This run uses the ASAP7 PDK with modified .lib files. The gates' delay, capacitance and power values were changed, so the results differ from those of the original ASAP7. The other PDK files (.lef, .gds, wire RC) are unchanged.

$ cat src/rtl/stream_mux_pkg.sv
// Shared definitions for the stream mux arbiter.
// Holds the mode encodings and the channel-index width helper.
package stream_mux_pkg;

    localparam logic [1:0] MODE_MANUAL = 2'b00;
    localparam logic [1:0] MODE_FIXED  = 2'b01;
    localparam logic [1:0] MODE_RR     = 2'b10;

    function automatic int ch_w(input int n);
        return (n < 2) ? 1 : $clog2(n);
    endfunction

endpackage

$ cat src/rtl/stream_mux_arb_if.sv
// Stream bundle between the arbiter mux and its producers/consumer.
// The master view is the mux; the slave view is the surrounding logic.
interface stream_mux_arb_if
    import stream_mux_pkg::*;
#(
    parameter int WIDTH  = 4,
    parameter int NUM_CH = 2
);
    localparam int CH_W = ch_w(NUM_CH);

    logic [NUM_CH*WIDTH-1:0] in_data;
    logic [NUM_CH-1:0]       in_valid;
    logic [NUM_CH-1:0]       in_ready;
    logic [WIDTH-1:0]        out_data;
    logic                    out_valid;
    logic                    out_ready;
    logic [CH_W-1:0]         out_ch;

    modport master (
        input  in_data, in_valid, out_ready,
        output in_ready, out_data, out_valid, out_ch
    );

    modport slave (
        output in_data, in_valid, out_ready,
        input  in_ready, out_data, out_valid, out_ch
    );

endinterface

$ cat src/rtl/rr_arbiter.sv
// Grant generation for manual, fixed-priority and round-robin modes.
// The round-robin pointer only moves on accepted transfers in RR mode.
module rr_arbiter
    import stream_mux_pkg::*;
#(
    parameter int NUM_CH = 2
) (
    input  logic                      clk,
    input  logic                      reset,
    input  logic [NUM_CH-1:0]         req,
    input  logic [1:0]                mode,
    input  logic [ch_w(NUM_CH)-1:0]   sel,
    input  logic                      advance,
    output logic [NUM_CH-1:0]         grant
);
    localparam int CH_W = ch_w(NUM_CH);
    localparam logic [CH_W-1:0] PTR_RST = CH_W'(NUM_CH - 1);

    logic [CH_W-1:0] ptr;
    logic [CH_W-1:0] idx;
    logic [CH_W-1:0] win;
    logic            found;
    logic            rr_mode;

    assign rr_mode = (mode & MODE_RR) != 2'b00;

    always_comb begin
        grant = '0;
        win   = ptr;
        idx   = '0;
        found = 1'b0;
        unique case (1'b1)
            mode == MODE_MANUAL: begin
                if (int'(sel) < NUM_CH && req[sel]) begin
                    grant[sel] = 1'b1;
                end
            end
            mode == MODE_FIXED: begin
                for (int i = NUM_CH - 1; i >= 0; i--) begin
                    if (req[i]) begin
                        grant    = '0;
                        grant[i] = 1'b1;
                    end
                end
            end
            default: begin
                // search starts just past the last winner and wraps
                for (int k = 1; k <= NUM_CH; k++) begin
                    idx = CH_W'((int'(ptr) + k) % NUM_CH);
                    if (!found && req[idx]) begin
                        grant[idx] = 1'b1;
                        win        = idx;
                        found      = 1'b1;
                    end
                end
            end
        endcase
    end

    always_ff @(posedge clk) begin
        if (reset) begin
            ptr <= PTR_RST;
        end else if (advance && rr_mode) begin
            ptr <= win;
        end
    end

endmodule

$ cat src/rtl/stream_mux_arb.sv
// N-channel stream multiplexer with a one-word registered output.
// Arbitration lives in rr_arbiter; this level owns the output slot.
module stream_mux_arb
    import stream_mux_pkg::*;
#(
    parameter int WIDTH  = 4,
    parameter int NUM_CH = 2
) (
    input  logic                    clk,
    input  logic                    reset,
    input  logic [1:0]              mode,
    input  logic [ch_w(NUM_CH)-1:0] sel,
    stream_mux_arb_if.master        bus
);
    localparam int CH_W = ch_w(NUM_CH);

    logic                load_en;
    logic                advance;
    logic [NUM_CH-1:0]   grant;
    logic [WIDTH-1:0]    pick_data;
    logic [CH_W-1:0]     pick_ch;
    logic [WIDTH-1:0]    data_q;
    logic [CH_W-1:0]     ch_q;
    logic                valid_q;

    assign load_en      = (!valid_q | bus.out_ready) & !reset;
    assign advance      = load_en & (|grant);
    assign bus.in_ready = {NUM_CH{load_en}} & grant;

    assign bus.out_data  = data_q;
    assign bus.out_ch    = ch_q;
    assign bus.out_valid = valid_q;

    rr_arbiter #(
        .NUM_CH (NUM_CH)
    ) u_arb (
        .clk     (clk),
        .reset   (reset),
        .req     (bus.in_valid),
        .mode    (mode),
        .sel     (sel),
        .advance (advance),
        .grant   (grant)
    );

    always_comb begin
        pick_data = '0;
        pick_ch   = '0;
        for (int i = 0; i < NUM_CH; i++) begin
            if (grant[i]) begin
                pick_data = bus.in_data[i*WIDTH +: WIDTH];
                pick_ch   = CH_W'(i);
            end
        end
    end

    always_ff @(posedge clk) begin
        if (reset) begin
            valid_q <= 1'b0;
            data_q  <= '0;
            ch_q    <= '0;
        end else if (load_en) begin
            valid_q <= |grant;
            if (|grant) begin
                data_q <= pick_data;
                ch_q   <= pick_ch;
            end
        end
    end

endmodule

$ cat src/flat_wrapper.sv
// flat-port wrapper written by rule: the top's interface ports become plain ports
module stream_mux_arb_flat import stream_mux_pkg::*;
#(
    parameter int WIDTH  = 4,
    parameter int NUM_CH = 2
)
  (clk, reset, mode, sel, bus_in_data, bus_in_valid, bus_out_ready, bus_in_ready, bus_out_data, bus_out_valid, bus_out_ch);
  stream_mux_arb_if #(.WIDTH(WIDTH), .NUM_CH(NUM_CH)) bus_i ();
  input  logic clk;
  input  logic reset;
  input  logic [1:0] mode;
  input  logic [ch_w(NUM_CH)-1:0] sel;
  input wire logic [$bits(bus_i.in_data)-1:0] bus_in_data;
  input wire logic [$bits(bus_i.in_valid)-1:0] bus_in_valid;
  input wire logic [$bits(bus_i.out_ready)-1:0] bus_out_ready;
  output wire logic [$bits(bus_i.in_ready)-1:0] bus_in_ready;
  output wire logic [$bits(bus_i.out_data)-1:0] bus_out_data;
  output wire logic [$bits(bus_i.out_valid)-1:0] bus_out_valid;
  output wire logic [$bits(bus_i.out_ch)-1:0] bus_out_ch;
  assign bus_i.in_data = bus_in_data;
  assign bus_i.in_valid = bus_in_valid;
  assign bus_i.out_ready = bus_out_ready;
  assign bus_in_ready = bus_i.in_ready;
  assign bus_out_data = bus_i.out_data;
  assign bus_out_valid = bus_i.out_valid;
  assign bus_out_ch = bus_i.out_ch;
  stream_mux_arb #(.WIDTH(WIDTH), .NUM_CH(NUM_CH)) u_core (.clk(clk), .reset(reset), .mode(mode), .sel(sel), .bus(bus_i));
endmodule
$ cat config.mk
export PLATFORM = asap7
export DESIGN_NAME = stream_mux_arb_flat
export DESIGN_NICKNAME = d
export VERILOG_FILES = /design/src/rtl/stream_mux_pkg.sv /design/src/rtl/stream_mux_arb_if.sv /design/src/rtl/rr_arbiter.sv /design/src/rtl/stream_mux_arb.sv /design/src/flat_wrapper.sv
export SDC_FILE = /design/constraint.sdc
export NUM_CORES = 1
export LEC_CHECK = 0
export BC_NLDM_LIB_FILES = /design/modified/asap7sc7p5t_AO_RVT_FF_nldm_211120.lib /design/modified/asap7sc7p5t_INVBUF_RVT_FF_nldm_220122.lib /design/modified/asap7sc7p5t_OA_RVT_FF_nldm_211120.lib /design/modified/asap7sc7p5t_SIMPLE_RVT_FF_nldm_211120.lib /design/modified/asap7sc7p5t_SEQ_RVT_FF_nldm_220123.lib
export BUFFER_PORTS_ARGS = -buffer_cell BUFx2_ASAP7_75t_R
export CORE_AREA = 0.8 0.8 4.9 5.1
export CORNER = BC
export CTS_BUF_LIST = BUFx2_ASAP7_75t_R
export CTS_CLUSTER_SIZE = 16
export DETAILED_ROUTE_END_ITERATION = 8
export DIE_AREA = 0 0 5.7 5.9
export PLACE_DENSITY_LB_ADDON = 0.05
export SYNTH_ARGS = -nofsm -noshare
export SYNTH_HDL_FRONTEND = slang
export SYNTH_SLANG_ARGS = --single-unit
$ cat constraint.sdc
# times in ps, capacitances in fF
create_clock -name clk -period 220 [get_ports clk]
set_clock_uncertainty 15 [all_clocks]
set_input_delay 22 -clock clk [delete_from_list [all_inputs] [get_ports clk]]
set_output_delay 22 -clock clk [all_outputs]
set_load 10 [all_outputs]
$ cat asap7_excerpts/config.mk
# Some lines of asap7/config.mk
# A value set with ?= is a default, which the design's own settings replace.
export DONT_USE_CELLS          = *x1p*_ASAP7* *xp*_ASAP7*
export DONT_USE_CELLS          += SDF* ICG*
export MIN_ROUTING_LAYER       ?= M2
export MIN_CLK_ROUTING_LAYER   ?= M4
export MAX_ROUTING_LAYER       ?= M7
$ cat asap7_excerpts/tech.lef
# Some lines of asap7/lef/asap7_tech_1x_201209.lef
LAYER M1
  TYPE ROUTING ;
  DIRECTION VERTICAL ;
  PITCH 0.036 ;
  WIDTH 0.018 ;
END M1
LAYER M2
  TYPE ROUTING ;
  DIRECTION HORIZONTAL ;
  WIDTH 0.018 ;
  PITCH 0.045 0.036 ;
END M2
LAYER M3
  TYPE ROUTING ;
  DIRECTION VERTICAL ;
  PITCH 0.036 ;
  WIDTH 0.018 ;
END M3
LAYER M4
  TYPE ROUTING ;
  DIRECTION HORIZONTAL ;
  PITCH 0.048 ;
  WIDTH 0.024 ;
END M4
LAYER M5
  TYPE ROUTING ;
  DIRECTION VERTICAL ;
  PITCH 0.048 ;
  WIDTH 0.024 ;
END M5
LAYER M6
  TYPE ROUTING ;
  DIRECTION HORIZONTAL ;
  PITCH 0.064 ;
  WIDTH 0.032 ;
END M6
LAYER M7
  TYPE ROUTING ;
  DIRECTION VERTICAL ;
  PITCH 0.064 ;
  WIDTH 0.032 ;
  TYPE ROUTING ;
  DIRECTION VERTICAL ;
END M7
# Some lines of asap7/lef/asap7sc7p5t_28_R_1x_220121a.lef
SITE asap7sc7p5t
  CLASS CORE ;
  SIZE 0.054 BY 0.270 ;
END asap7sc7p5t
$ cat asap7_excerpts/setRC.tcl
# Some lines of asap7/setRC.tcl
# kohm/um and fF/um, for estimates until the routed wires are extracted.
set_layer_rc -layer M2 -resistance 4.62311E-02 -capacitance 1.84542E-01
set_layer_rc -layer M3 -resistance 3.63251E-02 -capacitance 1.53955E-01
set_layer_rc -layer M4 -resistance 2.03083E-02 -capacitance 1.89434E-01
set_layer_rc -layer M5 -resistance 1.93005E-02 -capacitance 1.71593E-01
set_layer_rc -layer M6 -resistance 1.18619E-02 -capacitance 1.76146E-01
set_layer_rc -layer M7 -resistance 1.25311E-02 -capacitance 1.47030E-01
set_wire_rc -signal -resistance 3.23151E-02 -capacitance 1.73323E-01
set_wire_rc -clock -resistance 5.13971E-02 -capacitance 1.44549E-01
$ cat asap7_excerpts/modified/cells.lib
/* Modified .lib (not the original ASAP7 values) */
/* Excerpt of the modified library that the flow read. Cells: for some kinds of gate, the type with
   the most total area after synthesis (run 1). It also covers part of the worst setup path after
   synthesis (run 1). Delay tables are given for some arcs of that path, cut to the rows and columns
   near its slews and loads. Of an arc's conditions, only those that set its delay on the path are
   kept. Further tables are examples, with their first few index points only. All files have the
   units and conditions of the first. Other cells, attributes and tables are omitted. */
/* /design/modified/asap7sc7p5t_AO_RVT_FF_nldm_211120.lib (modified) */
library (asap7sc7p5t_AO_RVT_FF_nldm_211120) {
  delay_model : table_lookup;
  capacitive_load_unit (1,ff);
  leakage_power_unit : "1pW";
  time_unit : "1ps";
  voltage_unit : "1V";
  nom_voltage : 0.77;
  lu_table_template (delay_template_7x7_x1) {
    variable_1 : input_net_transition;
    variable_2 : total_output_net_capacitance;
  }
  power_lut_template (power_template_7x7_x1) {
    variable_1 : input_transition_time;
    variable_2 : total_output_net_capacitance;
  }
  cell (AO221x1_ASAP7_75t_R) {
    area : 0.1458;
    leakage_power () {
      value : 102.477;
    }
    pin (Y) {
      direction : output;
      function : "(A1 * A2) + (B1 * B2) + (C)";
      timing () {
        related_pin : "A2";
        timing_sense : positive_unate;
        timing_type : combinational;
        when : "(A1 * !B1 * !B2 * !C)";
        cell_rise (delay_template_7x7_x1) {
          index_1 ("5, 10, 20, 40");
          index_2 ("0.72, 1.44, 2.88");
          values ( \
            "18.9467, 21.4113, 25.617", \
            "19.866, 22.3264, 26.5396", \
            "21.7273, 24.1795, 28.369", \
            "24.905, 27.4, 31.645" \
          );
        }
      }
      internal_power () {
        related_pin : "C";
        when : "(!A1 * !A2 * !B1 * !B2)";
        rise_power (power_template_7x7_x1) {
          index_1 ("5, 10");
          index_2 ("0.72, 1.44, 2.88");
          values ( \
            "0.16599, 0.172639, 0.180026", \
            "0.16112, 0.167458, 0.173271" \
          );
        }
      }
    }
    pin (A1) {
      direction : input;
      capacitance : 0.498178;
      rise_capacitance : 0.491036;
      fall_capacitance : 0.498178;
    }
    pin (A2) {
      direction : input;
      capacitance : 0.465701;
      rise_capacitance : 0.463;
      fall_capacitance : 0.465701;
    }
    pin (B1) {
      direction : input;
      capacitance : 0.541913;
      rise_capacitance : 0.5419;
      fall_capacitance : 0.541913;
    }
    pin (B2) {
      direction : input;
      capacitance : 0.510707;
      rise_capacitance : 0.510707;
      fall_capacitance : 0.505885;
    }
    pin (C) {
      direction : input;
      capacitance : 0.507691;
      rise_capacitance : 0.500354;
      fall_capacitance : 0.507691;
    }
  }
}
/* /design/modified/asap7sc7p5t_INVBUF_RVT_FF_nldm_220122.lib (modified) */
library (asap7sc7p5t_INVBUF_RVT_FF_nldm_211120) {
  lu_table_template (delay_template_7x7_x1) {
    variable_1 : input_net_transition;
    variable_2 : total_output_net_capacitance;
  }
  power_lut_template (power_template_7x7_x1) {
    variable_1 : input_transition_time;
    variable_2 : total_output_net_capacitance;
  }
  cell (BUFx6f_ASAP7_75t_R) {
    area : 0.1458;
    leakage_power () {
      value : 206.135;
    }
    pin (Y) {
      direction : output;
      function : "A";
      timing () {
        related_pin : "A";
        timing_sense : positive_unate;
        timing_type : combinational;
        cell_rise (delay_template_7x7_x1) {
          index_1 ("5, 10");
          index_2 ("2.88, 5.76");
          values ( \
            "10.6206, 12.2344", \
            "12.1174, 13.723" \
          );
        }
      }
    }
    pin (A) {
      direction : input;
      capacitance : 1.34649;
      rise_capacitance : 1.34649;
      fall_capacitance : 1.34292;
    }
  }
  cell (INVx1_ASAP7_75t_R) {
    area : 0.04374;
    leakage_power () {
      value : 30.0069;
    }
    pin (Y) {
      direction : output;
      function : "!A";
      timing () {
        related_pin : "A";
        timing_sense : negative_unate;
        timing_type : combinational;
        cell_rise (delay_template_7x7_x1) {
          index_1 ("5, 10, 20");
          index_2 ("0.72, 1.44");
          values ( \
            "4.99362, 6.89237", \
            "6.41468, 8.50924", \
            "8.42575, 11.208" \
          );
        }
      }
      internal_power () {
        related_pin : "A";
        rise_power (power_template_7x7_x1) {
          index_1 ("5, 10");
          index_2 ("0.72, 1.44, 2.88");
          values ( \
            "0.117086, 0.120587, 0.123461", \
            "0.112733, 0.114841, 0.116974" \
          );
        }
      }
    }
    pin (A) {
      direction : input;
      capacitance : 0.704227;
      rise_capacitance : 0.704188;
      fall_capacitance : 0.704227;
    }
  }
}
/* /design/modified/asap7sc7p5t_OA_RVT_FF_nldm_211120.lib (modified) */
library (asap7sc7p5t_OA_RVT_FF_nldm_211120) {
  lu_table_template (delay_template_7x7_x1) {
    variable_1 : input_net_transition;
    variable_2 : total_output_net_capacitance;
  }
  cell (OA211x2_ASAP7_75t_R) {
    area : 0.11664;
    leakage_power () {
      value : 73.6129;
    }
    pin (Y) {
      direction : output;
      function : "(A1 * B * C) + (A2 * B * C)";
      timing () {
        related_pin : "B";
        timing_sense : positive_unate;
        timing_type : combinational;
        when : "(A1 * !A2 * C)";
        cell_rise (delay_template_7x7_x1) {
          index_1 ("5, 10");
          index_2 ("1.44, 2.88");
          values ( \
            "27.3799, 31.3168", \
            "28.7764, 32.7122" \
          );
        }
      }
    }
    pin (A1) {
      direction : input;
      capacitance : 0.595283;
      rise_capacitance : 0.590303;
      fall_capacitance : 0.595283;
    }
    pin (A2) {
      direction : input;
      capacitance : 0.627461;
      rise_capacitance : 0.627074;
      fall_capacitance : 0.627461;
    }
    pin (B) {
      direction : input;
      capacitance : 0.480719;
      rise_capacitance : 0.480719;
      fall_capacitance : 0.47332;
    }
    pin (C) {
      direction : input;
      capacitance : 0.491987;
      rise_capacitance : 0.491987;
      fall_capacitance : 0.483056;
    }
  }
  cell (OA21x2_ASAP7_75t_R) {
    area : 0.10206;
    pin (Y) {
      direction : output;
      function : "(A1 * B) + (A2 * B)";
      timing () {
        related_pin : "A1";
        timing_sense : positive_unate;
        timing_type : combinational;
        cell_rise (delay_template_7x7_x1) {
          index_1 ("20, 40");
          index_2 ("1.44, 2.88");
          values ( \
            "27.5118, 30.9745", \
            "33.1883, 36.7376" \
          );
        }
      }
    }
    pin (A1) {
      direction : input;
      capacitance : 0.680193;
      rise_capacitance : 0.671132;
      fall_capacitance : 0.680193;
    }
    pin (A2) {
      direction : input;
      capacitance : 0.713339;
      rise_capacitance : 0.713339;
      fall_capacitance : 0.713263;
    }
    pin (B) {
      direction : input;
      capacitance : 0.699953;
      rise_capacitance : 0.699953;
      fall_capacitance : 0.692177;
    }
  }
  cell (OA31x2_ASAP7_75t_R) {
    area : 0.2187;
    pin (Y) {
      direction : output;
      function : "(A1 * B1) + (A2 * B1) + (A3 * B1)";
      timing () {
        related_pin : "B1";
        timing_sense : positive_unate;
        timing_type : combinational;
        when : "(A1 * !A2 * !A3)";
        cell_rise (delay_template_7x7_x1) {
          index_1 ("5, 10");
          index_2 ("1.44, 2.88, 5.76");
          values ( \
            "29.0073, 32.8436, 39.233", \
            "30.3988, 34.2122, 40.6065" \
          );
        }
      }
    }
    pin (A1) {
      direction : input;
      capacitance : 1.07454;
      rise_capacitance : 1.0546;
      fall_capacitance : 1.07454;
    }
    pin (A2) {
      direction : input;
      capacitance : 1.07928;
      rise_capacitance : 1.06178;
      fall_capacitance : 1.07928;
    }
    pin (A3) {
      direction : input;
      capacitance : 1.27456;
      rise_capacitance : 1.27456;
      fall_capacitance : 1.27281;
    }
    pin (B1) {
      direction : input;
      capacitance : 0.61178;
      rise_capacitance : 0.61178;
      fall_capacitance : 0.603504;
    }
  }
}
/* /design/modified/asap7sc7p5t_SIMPLE_RVT_FF_nldm_211120.lib (modified) */
library (asap7sc7p5t_SIMPLE_RVT_FF_nldm_250407) {
  lu_table_template (delay_template_7x7) {
    variable_1 : input_net_transition;
    variable_2 : total_output_net_capacitance;
  }
  cell (AND2x2_ASAP7_75t_R) {
    area : 0.08748;
    cell_leakage_power : 109.667;
    leakage_power () {
      value : 109.667;
    }
    pin (Y) {
      direction : output;
      function : "(A * B)";
      timing () {
        related_pin : "A";
        timing_sense : positive_unate;
        timing_type : combinational;
        cell_rise (delay_template_7x7) {
          index_1 ("5, 10, 20");
          index_2 ("1.44, 2.88");
          values ( \
            "19.7907, 23.1795", \
            "21.1117, 24.4972", \
            "23.4692, 26.8727" \
          );
        }
      }
    }
    pin (A) {
      direction : input;
      capacitance : 0.63339;
      rise_capacitance : 0.63339;
      fall_capacitance : 0.620744;
    }
    pin (B) {
      direction : input;
      capacitance : 0.646252;
      rise_capacitance : 0.645276;
      fall_capacitance : 0.646252;
    }
  }
  cell (NAND2x1_ASAP7_75t_R) {
    area : 0.08748;
    cell_leakage_power : 52.5764;
    leakage_power () {
      value : 52.5764;
    }
    pin (Y) {
      direction : output;
      function : "(!A) + (!B)";
      timing () {
        related_pin : "A";
        timing_sense : negative_unate;
        timing_type : combinational;
        cell_rise (delay_template_7x7) {
          index_1 ("5, 10");
          index_2 ("0.72, 1.44, 2.88");
          values ( \
            "9.46103, 11.9038, 16.6521", \
            "11.4607, 13.918, 18.6987" \
          );
        }
      }
    }
    pin (A) {
      direction : input;
      capacitance : 1.30557;
      rise_capacitance : 1.30557;
      fall_capacitance : 1.26483;
    }
    pin (B) {
      direction : input;
      capacitance : 1.30747;
      rise_capacitance : 1.30552;
      fall_capacitance : 1.30747;
    }
  }
  cell (NOR2x1_ASAP7_75t_R) {
    area : 0.08748;
    cell_leakage_power : 33.4872;
    leakage_power () {
      value : 33.4872;
    }
    pin (Y) {
      direction : output;
      function : "(!A * !B)";
      timing () {
        related_pin : "A";
        timing_sense : negative_unate;
        timing_type : combinational;
        cell_rise (delay_template_7x7) {
          index_1 ("5, 10, 20");
          index_2 ("0.72, 1.44");
          values ( \
            "11.9441, 15.2695", \
            "14.0895, 17.5211", \
            "16.8535, 20.9449" \
          );
        }
      }
    }
    pin (A) {
      direction : input;
      capacitance : 1.31822;
      rise_capacitance : 1.27383;
      fall_capacitance : 1.31822;
    }
    pin (B) {
      direction : input;
      capacitance : 1.33607;
      rise_capacitance : 1.33607;
      fall_capacitance : 1.3337;
    }
  }
  cell (OR2x2_ASAP7_75t_R) {
    area : 0.08748;
    cell_leakage_power : 126.023;
    leakage_power () {
      value : 126.023;
    }
    pin (Y) {
      direction : output;
      function : "(A) + (B)";
      timing () {
        related_pin : "A";
        timing_sense : positive_unate;
        timing_type : combinational;
        cell_rise (delay_template_7x7) {
          index_1 ("5, 10, 20");
          index_2 ("1.44, 2.88, 5.76");
          values ( \
            "22.5682, 26.2896, 32.8499", \
            "25.0342, 28.7459, 35.3184", \
            "29.6817, 33.3933, 39.9484" \
          );
        }
      }
    }
    pin (A) {
      direction : input;
      capacitance : 0.585601;
      rise_capacitance : 0.572741;
      fall_capacitance : 0.585601;
    }
    pin (B) {
      direction : input;
      capacitance : 0.583483;
      rise_capacitance : 0.583483;
      fall_capacitance : 0.5829;
    }
  }
}
/* /design/modified/asap7sc7p5t_SEQ_RVT_FF_nldm_220123.lib (modified) */
library (asap7sc7p5t_SEQ_RVT_FF_nldm_220123) {
  lu_table_template (delay_template_7x7) {
    variable_1 : input_net_transition;
    variable_2 : total_output_net_capacitance;
  }
  power_lut_template (passive_power_template_7x1) {
    variable_1 : input_transition_time;
  }
  cell (DFFHQNx1_ASAP7_75t_R) {
    area : 0.2916;
    leakage_power () {
      value : 100.968;
    }
    pin (QN) {
      direction : output;
      function : "IQN";
      timing () {
        related_pin : "CLK";
        timing_sense : non_unate;
        timing_type : rising_edge;
        cell_rise (delay_template_7x7) {
          index_1 ("5, 10");
          index_2 ("1.44, 2.88, 5.76");
          values ( \
            "59.7088, 68.478, 83.1557", \
            "62.1771, 70.9562, 85.667" \
          );
        }
      }
    }
    pin (CLK) {
      direction : input;
      capacitance : 0.589871;
      rise_capacitance : 0.584717;
      fall_capacitance : 0.589871;
      internal_power () {
        when : "(!D * !QN)";
        fall_power (passive_power_template_7x1) {
          index_1 ("5, 10");
          values ( \
            "1.00002, 0.991943" \
          );
        }
      }
    }
    pin (D) {
      direction : input;
      capacitance : 0.702125;
      rise_capacitance : 0.702125;
      fall_capacitance : 0.699759;
    }
    ff (IQN,IQNN) {
      clocked_on : "CLK";
      next_state : "!D";
    }
  }
}
The following results are with the modified .lib, not the original.
# After elaboration in Yosys (flattened, before gate mapping)

Index checks and enable logic that the tools add are counted.

Muxes and demuxes: 26
Div/mod/pow operators: 0
Magnitude comparators: 6
Equality and inequality tests: 1
Bitwise gates (word level): 6
Multiply operators: 0
Reduce and logical (&&, ||, !) cells: 14
Add/sub/neg operators: 2
Shift-type cells: 0

Operator list:

| kind                  | number |
|---|---|
| $mux W1               | 14 |
| $mux W2               | 6 |
| $mux W4               | 2 |
| $lt A1 B2 Y1 const B  | 3 |
| $logic_and A1 B1 Y1   | 5 |
| $pmux W2 S2           | 1 |
| $reduce_or A2 Y1      | 2 |
| $demux W1 S1          | 3 |
| $ge A1 B1 Y1 const B  | 3 |
| $logic_not A1 Y1      | 3 |
| $reduce_and A3 Y1     | 1 |
| $add A1 B1 Y1 const B | 2 |
| $and A1 B1 Y1         | 2 |
| $and A2 B2 Y2         | 1 |
| $eq A2 B1 Y1 const B  | 1 |
| $logic_not A2 Y1      | 1 |
| $or A2 B2 Y2          | 1 |
| $reduce_and A2 Y1     | 1 |
| $reduce_bool A2 Y1    | 1 |
| $not A1 Y1            | 1 |
| $or A1 B1 Y1          | 1 |

Memory bits (read-only): 0
Bits of input ports: 16
Memories kept: 0
Bits in writable memories: 0
Bits in latches: 0
Register bits: 7

# Depth between registers and ports, before layout

Gate-level depths: netlist (run 1).

Depth in word-level cells: 14
Depth in mapped cells: 6
Mapped depth without buffers: 5

# Modules after synthesis

Synthesis (run 1) repeated with hierarchy kept, for this count alone.

Cells, all modules: 59
Area total of the unflattened synthesis: 6.736 um^2

By module, submodules not included:

| module         | area an instance (um^2) | sequential area each (um^2) | cells an instance | times used |
|---|---|---|---|---|
| stream_mux_arb | 5.278                   | 1.750                       | 45                | 1 |
| rr_arbiter     | 1.458                   | 0.292                       | 14                | 1 |

# Worst setup path after synthesis (run 1)

No wires, ideal clock.

Path type: register to register
Start point: reg u_core.u_arb.ptr
End point: reg u_core.data_q[0], in the netlist u_core.bus.out_data[0]
Path slack: 4.0 ps
Cell stages (with the launch flop): 5
Data arrival time: 177.4 ps
Buffers on the path: 0
Path through: DFFHQNx1 OA21x2 OA31x2 AO221x1 OA211x2

Word-level cells in the longest chain between the ends: 12

Ends and longest elaborated chain:

| element                                                                   | line                                       | text |
|---|---|---|
| from (decl)                                                               | rr_arbiter.sv:19                           | `logic [CH_W-1:0] ptr;` |
| from (signal assigned)                                                    | rr_arbiter.sv:64                           | `ptr <= win;` |
| $add A1 B1 Y1                                                             | rr_arbiter.sv:49                           | `idx = CH_W'((int'(ptr) + k) % NUM_CH);` |
| $lt A1 B2 Y1 (implied by the code) / $ge A1 B1 Y1 (equally long branches) | rr_arbiter.sv:51                           | `grant[idx] = 1'b1;` |
| $logic_and A1 B1 Y1 (implied by the code)                                 | rr_arbiter.sv:51                           |  |
| $mux W1 (implied by the code)                                             | rr_arbiter.sv:51                           |  |
| $demux W1 S1                                                              | rr_arbiter.sv:51                           |  |
| $mux W2                                                                   | rr_arbiter.sv:50                           | `if (!found && req[idx]) begin` |
| $mux W2                                                                   | rr_arbiter.sv:32                           | `unique case (1'b1)` |
| $or A2 B2 Y2 (no line)                                                    | n/a                                        |  |
| $mux W2 *                                                                 | rr_arbiter.sv:50                           |  |
| $pmux W2 S2 *                                                             | rr_arbiter.sv:32                           |  |
| $mux W4 / $reduce_or A2 Y1 (equally long branches)                        | stream_mux_arb.sv:50, stream_mux_arb.sv:64 |  |
| $mux W4 / $reduce_and A2 Y1 (equally long branches)                       | n/a                                        |  |
| to (signal assigned)                                                      | stream_mux_arb.sv:65                       | `data_q <= pick_data;` |
| to (decl)                                                                 | stream_mux_arb.sv:22                       | `logic [WIDTH-1:0] data_q;` |

Every way passes the cells marked *; elsewhere a longest branch is shown, timed or not. The select of a mux whose other input is x is not followed.
A chain may end at the register's enable or synchronous reset.

# Worst setup path after layout (run 1)

Start point: reg u_core.u_arb.ptr
End point: out bus_in_ready[0]

Word-level cells in the longest chain between the ends: 11

Ends and longest elaborated chain:

| element                                                                   | line                 | text |
|---|---|---|
| $add A1 B1 Y1                                                             | rr_arbiter.sv:49     |  |
| $lt A1 B2 Y1 (implied by the code) / $ge A1 B1 Y1 (equally long branches) | rr_arbiter.sv:51     |  |
| $logic_and A1 B1 Y1 (implied by the code)                                 | rr_arbiter.sv:51     |  |
| $mux W1 (implied by the code)                                             | rr_arbiter.sv:51     |  |
| $demux W1 S1                                                              | rr_arbiter.sv:51     |  |
| $mux W2                                                                   | rr_arbiter.sv:50     |  |
| $mux W2                                                                   | rr_arbiter.sv:32     |  |
| $or A2 B2 Y2 (no line)                                                    | n/a                  |  |
| $mux W2 *                                                                 | rr_arbiter.sv:50     |  |
| $pmux W2 S2 *                                                             | rr_arbiter.sv:32     |  |
| $and A2 B2 Y2 *                                                           | stream_mux_arb.sv:28 | `assign bus.in_ready = {NUM_CH{load_en}} & grant;` |
| to (decl)                                                                 | flat_wrapper.sv:16   | `output wire logic [$bits(bus_i.in_ready)-1:0] bus_in_ready;` |

Marks and branches as above.

# Use of the excerpt's cells after synthesis (run 1)

Instances and area:

| cell                         | number | area of all instances (um^2) |
|---|---|---|
| DFFHQNx1                     | 7      | 2.041 |
| AO221x1                      | 4      | 0.583 |
| INVx1                        | 13     | 0.569 |
| OA211x2                      | 4      | 0.467 |
| AND2x2                       | 5      | 0.437 |
| OA21x2                       | 3      | 0.306 |
| NAND2x1                      | 3      | 0.262 |
| OA31x2                       | 1      | 0.219 |
| OR2x2                        | 2      | 0.175 |
| BUFx6f                       | 1      | 0.146 |
| NOR2x1                       | 1      | 0.087 |
| types not in the excerpt (9) | 9      | 1.254 |
| all cells                    | 53     | 6.546 |

# Cell delays on the worst setup path before layout (run 1)

No wires, ideal clock.

Path type: register to register
Launch clock arrival: 0.0 ps

Arcs:

| cell     | timing arc | edges        | input transition (ps) | fanout | output load (fF) | arc delay (ps) |
|---|---|---|---|---|---|---|
| DFFHQNx1 | CLK -> QN  | rise -> rise | 0.0                   | 4      | 2.70             | 64.9 |
| OA21x2   | A1 -> Y    | rise -> rise | 39.9                  | 1      | 0.61             | 31.1 |
| OA31x2   | B1 -> Y    | rise -> rise | 9.8                   | 6      | 2.96             | 34.3 |
| AO221x1  | A2 -> Y    | rise -> rise | 19.5                  | 1      | 0.48             | 20.8 |
| OA211x2  | B -> Y     | rise -> rise | 8.2                   | 1      | 0.70             | 26.3 |

Data arrival time: 177.4 ps
Data required time: 181.4 ps
Path slack: 4.0 ps

The following results are with the modified .lib, not the original.
==> run_results.csv, run 1 <==
group,metric,value,unit
placed_design,place_congestion,0.485,
grt,track_usage,0.0582,
route,drt_iter0_markers,10,
route,antenna_left,0,
outcome,failed_checks,"negative setup slack",
cells_and_area,antennaDiodeCount,0,
route,dr.pass1.iters,2,
grt,grt_pass1_vias,564,
power_and_ir_drop,power_density,19300,nW/µm²
floorplanning,dieArea,33.6,µm²
logic_synthesis,yosysWarnings,1,
worst_setup_path,worstRegToRegCells,6,
logic_synthesis,seq_area_frac_synth,0.312,
sta,slew_headroom,0.870,
logic_synthesis,synth_nets,69,
floorplanning,start_util,0.399,
cells_and_area,fillers,108,
cells_and_area,layout-drive-gt1-share,0.609,
grt,overflow,0,
clock_tree,cts.sinks,7,
sta,final.min_clock_period,233,ps
clock_tree,clkTransAtPathRegs,11,ps
cells_and_area,seq_area,2.04,µm²
clock_tree,cts_tree,"built",
worst_setup_path,worstPathRequired,183,ps
power_and_ir_drop,vdd_ir_drop_max,5.03,mV
floorplanning,num_io_pins,24,
sta,drv_slew,0,
route,drcViolationCount,0,
logic_synthesis,synth_cell_types,20,
worst_setup_path,cp_data_arrival_time,196,ps
logic_synthesis,ys_ff_latch,7,
logic_synthesis,syn_inst,53,
floorplanning,die_y,5.90,µm
outcome,outcome,"finished with violations",
sta,setup-violations-final,5,
hold_path,min_path_cells,4,
clock_tree,insertion_delay,26,ps
logic_synthesis,syn_area_per_cell,0.124,µm²
sta,finalCritPeriodShare,1.06,
cells_and_area,layout_commonest_cell,"BUFx2",
sta,timing.final.ws_setup,-13.2,ps
floorplanning,num_rows,15,
job,maxCapViolations,0,
cells_and_area,mostFrequentLayoutCells,"26 x BUFx2, 13 x INVx1, 7 x BUFx3, 7 x DFFHQNx1, 5 x AND2x2",
route,vias,612,
placed_design,placed_cells,105,
clock_tree,cts_buffers,3,
sta,hold_violations,0,
worst_setup_path,end_kind,"output pin",
logic_synthesis,syn_area,6.55,µm²
power_and_ir_drop,finalPower,195,µW
cells_and_area,postLayoutCoreUtil,0.614,
clock_tree,cts_max_level,1,
clock_tree,clockBufferDepth,2,
cells_and_area,multi_input_area,3.79,µm²
sta,rsz0062_at_grt,"yes",
grt,grt_max_degree,9,
sta,tightestPinTransition,41.5,ps
placed_design,dpl.hpwl,117,µm
worst_setup_path,critPathKind,"reg2out",
route,finalWirelength,151,µm
route,via_per_inst,5.23,
cells_and_area,final_cells,117,
floorplanning,core_area,16.4,µm²
sta,tns,-31.4,ps
worst_setup_path,critPathLaunchType,"register",
clock_tree,root_buffer,"BUFx2",
cells_and_area,area_growth,53.9,%
grt,grt_use_m2,0.0939,
grt,use_m3,0.127,
power_and_ir_drop,p_leak,0.00490,µW
grt,busiest_layer,"M3",
grt,m4_usage,0.0443,
floorplanning,die_x,5.70,µm
placed_design,dpl_worst_slack,-2.03,ps
hold_path,hp-class,"in2reg",
grt,grt_pass1_wl,242,µm
placed_design,io_buffers,23,
sta,max_freq,4290,MHz
cells_and_area,fin_nets,104,
route,wl_per_cell,1.29,µm
worst_setup_path,path_max_fanout,4,
per-stage QoR:
stage	hold WS, ps	area, µm²
global route	10.6	10.1
floorplan	14.5	6.55
finish	9.79	10.1
detailed placement	29.9	8.95
global placement	30.2	8.95
CTS	9.18	9.61
cells by family (layout without fill, tap and decap cells):
group | Yosys count | count (layout) | share of synthesized area
AO/OA/AOI/OAI | 17 | 17 | 0.354
buffers and inverters | 14 | 48 | 0.109
flip-flops | 7 | 7 | 0.312
AND/OR/NAND/NOR | 15 | 15 | 0.225
area by class of cell:
type,count,area share
multi-input combinational,32,0.376
timing repair buffer,31,0.249
sequential,7,0.203
tap,30,0.0868
inverter,13,0.0564
clock buffer,4,0.0289
repair_timing:
action,CTS,global route
gates cloned,0,0
setup buffers,2,5
resized for setup,5,1
pin swaps,2,3
hold endpoints to repair,1,0
setup endpoints to repair,2,2
hold buffers,1,0
power breakdown:
group          internal [µW]  switching, µW
logic                   33.3           36.6
registers               73.9           1.66
clock network           29.5           19.6
cell usage after synthesis:
library cell	number	area, µm²
NOR2x1	1	0.0875
AND4x2	1	0.117
AND2x2	5	0.437
DFFHQNx1	7	2.04
AO22x1	1	0.131
BUFx6f	1	0.146
NAND3x1	1	0.160
OA31x2	1	0.219
NAND2x2	1	0.146
NAND2x1	3	0.262
AO21x1	1	0.0875
AO211x2	1	0.233
OR2x2	2	0.175
INVx1	13	0.569
AND3x1	1	0.0875
AO221x1	4	0.583
AO32x1	1	0.117
AOI211x1	1	0.175
OA21x2	3	0.306
OA211x2	4	0.467
metal layers:
metal / part of all wire / wire length (µm)
M4: 0.11 / 16
M6: 0 / 0
M3: 0.55 / 83
M2: 0.30 / 45
M7: 0 / 0
M5: 0.033 / 5
worst paths after layout:
kind / start / end / slack (ps)
worst max register to register: u_core.u_arb.ptr / u_core.bus.out_data[3] / -3
worst max-delay path: u_core.u_arb.ptr / bus_in_ready[0] / -13
worst min-delay path: bus_out_ready / u_core.bus.out_valid / 10
worst min register to register: u_core.bus.out_ch / u_core.bus.out_ch / 46
sequential cells by signal (all words and copies together), names as in the netlist:
name	cells
u_core.bus.out_data	4
u_core.bus.out_valid	1
u_core.u_arb.ptr	1
u_core.bus.out_ch	1
critical path, stage by stage (launching register included):
cell      delay [ps]
DFFHQNx1          64
BUFx3             17
AND3x1            24
AOI211x1          16
NAND2x1           21
INVx1             10
BUFx6f            17
No activity file was read; power rests on OpenSTA's default activity.
==> run 2, diff against run 1 <==
Settings changed: CTS_BUF_LIST BUFx2_ASAP7_75t_R to unset.
The following results are with the modified .lib, not the original.
==> run 2 against run 1 <==
  * The run still ends with negative setup slack unresolved
  * Flip-flop and latch count unchanged
  * Worst hold slack worse by 0.83 ps
  * Final cell count unchanged
  * Via count down 0.49%
  * Critical path depth unchanged
==> run_results.csv, run 2 (synthesized netlist as in run 1, its figures left out) <==
group,metric,value,unit
outcome,outcome,"finished with violations",
outcome,failed_checks,"negative setup slack",
route,wl_m4,15,µm
floorplanning,core_area,16.4,µm²
route,routed-wl-m3,78,µm
hold_path,hp-class,"in2reg",
worst_setup_path,cp_data_arrival_time,197,ps
floorplanning,num_io_pins,24,
cells_and_area,final_cells,117,
power_and_ir_drop,clock_power_share,0.276,
cells_and_area,mostFrequentLayoutCells,"25 x BUFx2, 13 x INVx1, 7 x BUFx3, 7 x DFFHQNx1, 5 x AND2x2",
grt,track_usage,0.0580,
grt,m4_usage,0.0431,
clock_tree,cts_max_level,1,
route,wl_m2,49,µm
power_and_ir_drop,combPwrFrac,0.348,
worst_setup_path,end_kind,"output pin",
sta,drv_slew,0,
power_and_ir_drop,p_leak,0.00492,µW
worst_setup_path,critPathKind,"reg2out",
worst_setup_path,path_max_fanout,4,
clock_tree,cts_tree,"built",
worst_setup_path,worstPathRequired,183,ps
grt,grt_max_degree,9,
floorplanning,die_x,5.70,µm
route,drcViolationCount,0,
sta,finalCritPeriodShare,1.06,
route,antenna_left,0,
clock_tree,cts.sinks,7,
worst_setup_path,cp_num_buf_inv,3,
clock_tree,root_buffer,"BUFx2",
route,dr.pass1.iters,2,
clock_tree,insertion_delay,27,ps
sta,slew_headroom,0.871,
floorplanning,start_util,0.399,
sta,final.min_clock_period,234,ps
grt,grt_use_m2,0.0982,
grt,overflow,0,
placed_design,dpl_worst_slack,-2.03,ps
floorplanning,die_y,5.90,µm
clock_tree,clkTransAtPathRegs,11,ps
power_and_ir_drop,p_sw_frac,0.289,
sta,rsz0062_at_grt,"yes",
route,wl_per_cell,1.27,µm
route,finalWirelength,149,µm
worst_setup_path,cp_cell_sequence,"BUFx3, AND3x1, AOI211x1, NAND2x1, INVx1, BUFx6f",
sta,hold_violations,0,
floorplanning,num_rows,15,
cells_and_area,antennaDiodeCount,0,
route,vias,609,
sta,timing.final.ws_setup,-14.0,ps
cells_and_area,largest_register_ffs,4,
worst_setup_path,slowest_stage,"DFFHQNx1",
cells_and_area,area_growth,54.4,%
placed_design,io_buffers,23,
power_and_ir_drop,vdd_ir_drop_max,5.01,mV
placed_design,placed_cells,105,
grt,grt_pass1_wl,241,µm
power_and_ir_drop,power_switching,58.0,µW
grt,use_m3,0.120,
cells_and_area,layout_commonest_cell,"BUFx2",
worst_setup_path,cp_top_family,"flip-flops",
cells_and_area,fillers,109,
job,maxCapViolations,0,
floorplanning,dieArea,33.6,µm²
worst_setup_path,slowest_delay,64,ps
cells_and_area,final_area,10.1,µm²
clock_tree,cts_buffers,3,
route,via_per_inst,5.21,
placed_design,dpl.hpwl,117,µm
sta,setup-violations-final,5,
power_and_ir_drop,power_density,19900,nW/µm²
cells_and_area,fin_nets,104,
placed_design,place_congestion,0.485,
sta,max_freq,4270,MHz
grt,busiest_layer,"M3",
power_and_ir_drop,p_int,143,µW
clock_tree,clockBufferDepth,2,
cells_and_area,layout-drive-gt1-share,0.609,
route,drt_iter0_markers,12,
grt,grt_pass1_vias,564,
worst_setup_path,critPathLaunchType,"register",
sta,tightestPinTransition,41.2,ps
placed_design,dpl_cell_area,8.95,µm²
power_and_ir_drop,power_frac_seq,0.376,
cells_and_area,postLayoutCoreUtil,0.616,
-- run 2: cell types whose count changed in the layout (fill, tap and decap cells not counted) --
cell / before / now
BUFx4: 0 / 1
BUFx2: 26 / 25
-- run 2: what timing repair did --
item | CTS | global route
setup buffers | 2 | 5
hold buffers | 1 | 0
pin swaps | 2 | 3
setup endpoints to repair | 2 | 2
gates cloned | 0 | 0
resized for setup | 5 | 1
endpoints found under the hold margin | 1 | 0
-- run 2: power by group through the flow --
| stage | Clock (µW) | Combinational [µW] | Sequential, µW |
|---|---|---|---|
| floorplan | 0 | 46.2 | 77.4 |
| global placement | 0 | 62.3 | 77.5 |
| detailed placement | 0 | 62.3 | 77.5 |
| CTS | 55.5 | 65.5 | 75.5 |
| global route | 57.2 | 72.4 | 75.7 |
| finish | 55.3 | 69.9 | 75.5 |
-- run 2: final timing paths --
path,from,endpoint,slack [ps],cells after the start
max reg2reg,u_core.u_arb.ptr,u_core.bus.out_data[2],-3,6
max,u_core.u_arb.ptr,bus_in_ready[0],-14,6
min reg2reg,u_core.bus.out_ch,u_core.bus.out_ch,46,2
min,bus_out_ready,u_core.bus.out_valid,9,4
-- run 2: layout make-up --
| cell class | instances | area [µm²] | share of cell area |
|---|---|---|---|
| clock buffers | 4 | 0.321 | 0.0317 |
| flip-flops and latches | 7 | 2.04 | 0.202 |
| well taps | 30 | 0.875 | 0.0866 |
| multi-input cells | 32 | 3.79 | 0.375 |
| inverters | 13 | 0.569 | 0.0563 |
| repair buffers | 31 | 2.51 | 0.248 |
-- run 2: tightest hold or removal path: cells and delay by family --
kind	cells	cell delay (ps)
AND/OR/NAND/NOR	1	18
AO/OA/AOI/OAI	1	13
buffers and inverters	2	15
-- run 2: metal layers --
metal  part of all wire  vias up
M1                    -      251
M2                 0.33      304
M3                 0.52       37
M4                 0.10       17
M5                0.034        0
M6                    0        0
M7                    0        -
-- run 2: through the flow --
stage / hold slack (ps) / setup TNS, ps / total power [µW]
6_report: 8.96 / -33.0 / 201
5_1_grt: 10.5 / -51.5 / 205
4_1_cts: 8.99 / -31.4 / 196
3_5_place_dp: 29.9 / -5.44 / 140
3_3_place_gp: 30.2 / -0.0996 / 140
2_1_floorplan: 14.5 / 0 / 124
==> run 3, diff against run 2 <==
Settings changed: MAX_ROUTING_LAYER set to M5.
The following results are with the modified .lib, not the original.
==> run 3 against run 2 <==
  * The run still ends with negative setup slack unresolved
  * Largest cell class unchanged
  * Clock power is 2% higher
  * Setup slack better by 0.58 ps
  * Highest routed layer unchanged
  * Maximum frequency is 0.25% higher
  * Clock-buffer cell count stayed put
  * Die area stayed put
  * Sequential power hardly changed
  * Wire length is 0.67% lower
  * Worst hold slack worse by 0.24 ps
  * Combinational power is 2% lower
  * Sequential share of layout area is 0.24 points higher
  * Core utilization is 0.71 points lower
  * Power is 0.22% lower
==> run_results.csv, run 3 (synthesized netlist as in run 1, its figures left out) <==
group,metric,value,unit
route,vias,588,
sta,hold_slack,8.72,ps
clock_tree,insertion_delay,27,ps
sta,finalCritPeriodShare,1.06,
power_and_ir_drop,vdd_ir_drop_max,5.82,mV
sta,timing.final.ws_setup,-13.4,ps
cells_and_area,area_growth,52.6,%
placed_design,io_buffers,23,
route,antenna_left,0,
sta,final.min_clock_period,233,ps
floorplanning,num_io_pins,24,
clock_tree,root_buffer,"BUFx2",
cells_and_area,multi_input_area,3.85,µm²
cells_and_area,layout-drive-gt1-share,0.600,
power_and_ir_drop,p_leak,0.00490,µW
cells_and_area,largest_register_ffs,4,
floorplanning,dieArea,33.6,µm²
hold_path,min_path_cells,4,
route,drt_iter0_markers,1,
cells_and_area,antennaDiodeCount,0,
sta,tns,-29.2,ps
cells_and_area,final_cells,115,
cells_and_area,mostFrequentLayoutCells,"25 x BUFx2, 13 x INVx1, 7 x DFFHQNx1",
cells_and_area,seq_area,2.04,µm²
clock_tree,clockBufferDepth,2,
route,dr.pass1.iters,2,
route,drcViolationCount,0,
worst_setup_path,worstRegToRegCells,6,
placed_design,placed_cells,105,
worst_setup_path,slowest_delay,64,ps
grt,grt_pass1_wl,236,µm
placed_design,dpl.hpwl,118,µm
worst_setup_path,slowest_stage,"DFFHQNx1",
route,via_per_inst,5.11,
outcome,failed_checks,"negative setup slack",
sta,slew_headroom,0.864,
job,maxCapViolations,0,
floorplanning,die_x,5.70,µm
power_and_ir_drop,power_density,20100,nW/µm²
sta,tightestPinTransition,43.5,ps
sta,drv_slew,0,
route,wl_per_cell,1.29,µm
clock_tree,cts.sinks,7,
worst_setup_path,cp_data_arrival_time,196,ps
floorplanning,core_area,16.4,µm²
sta,setup-violations-final,4,
sta,max_freq,4280,MHz
grt,overflow,0,
cells_and_area,fin_nets,102,
sta,hold_violations,0,
worst_setup_path,cp_cell_sequence,"BUFx3, AND3x1, AOI211x1, NAND2x1, INVx1, BUFx6f",
worst_setup_path,critPathKind,"reg2out",
clock_tree,cts_tree,"built",
worst_setup_path,end_kind,"output pin",
power_and_ir_drop,finalPower,200,µW
outcome,outcome,"finished with violations",
sta,rsz0062_at_grt,"yes",
grt,grt_max_degree,9,
worst_setup_path,worstPathRequired,183,ps
route,finalWirelength,148,µm
placed_design,place_congestion,0.504,
grt,grt_pass1_vias,558,
cells_and_area,final_area,9.99,µm²
worst_setup_path,critPathLaunchType,"register",
clock_tree,clkTransAtPathRegs,12,ps
grt,track_usage,0.0746,
hold_path,hp-class,"in2reg",
placed_design,dpl_cell_area,8.95,µm²
clock_tree,cts_buffers,3,
cells_and_area,layout_commonest_cell,"BUFx2",
floorplanning,start_util,0.399,
worst_setup_path,path_max_fanout,4,
clock_tree,cts_max_level,1,
floorplanning,num_rows,15,
cells_and_area,fillers,104,
floorplanning,die_y,5.90,µm
[run 3: cell types whose count changed in the layout (fill, tap and decap cells not counted)]
cell / delta
AND2x2: -1
AND2x4: +1
BUFx3: -2
[run 3: cell type report]
type                    count  share of cell area
multi-input cells          32               0.385
repair buffers             29               0.234
inverters                  13              0.0569
flip-flops and latches      7               0.204
well taps                  30              0.0876
clock buffers               4              0.0321
[run 3: layer usage]
layer	global-route usage	vias up	wire length (µm)
M7	-	-	0
M6	-	0	0
M5	0.0381	0	10
M4	0.0271	17	9
M3	0.114	31	74
M2	0.102	293	54
M1	-	247	-
[run 3: worst paths after layout]
kind / start / to / slack [ps]
setup reg to reg: u_core.u_arb.ptr / u_core.bus.out_data[2] / -5
hold reg to reg: u_core.bus.out_ch / u_core.bus.out_ch / 47
setup / recovery: u_core.u_arb.ptr / bus_in_ready[0] / -13
hold / removal: bus_out_ready / u_core.bus.out_valid / 9
[run 3: where the power goes]
part           switching, µW  total (µW)  internal, µW
Clock                   20.6        56.2          35.5
Combinational           36.3        68.7          32.4
Sequential              1.60        75.4          73.8
[run 3: stage by stage]
step	worst slack [ps]	utilization
after CTS	-17.4	0.588
after global routing	-20.4	0.609
after detailed placement	-1.63	0.546
after floorplan	3.96	-
final	-13.4	0.609
after global placement	-0.119	0.546
[run 3: critical path: cells and delay by family (launching register included)]
family                 cells  cell delay [ps]
flip-flops                 1               64
AND/OR/NAND/NOR            2               45
buffers and inverters      3               43
AO/OA/AOI/OAI              1               16
[run 3: repair_timing]
item | in CTS | in global routing
resized for setup | 5 | 2
setup buffers | 2 | 3
hold endpoints to repair | 1 | 0
pin swaps | 2 | 3
setup endpoints to repair | 2 | 2
hold buffers | 1 | 0
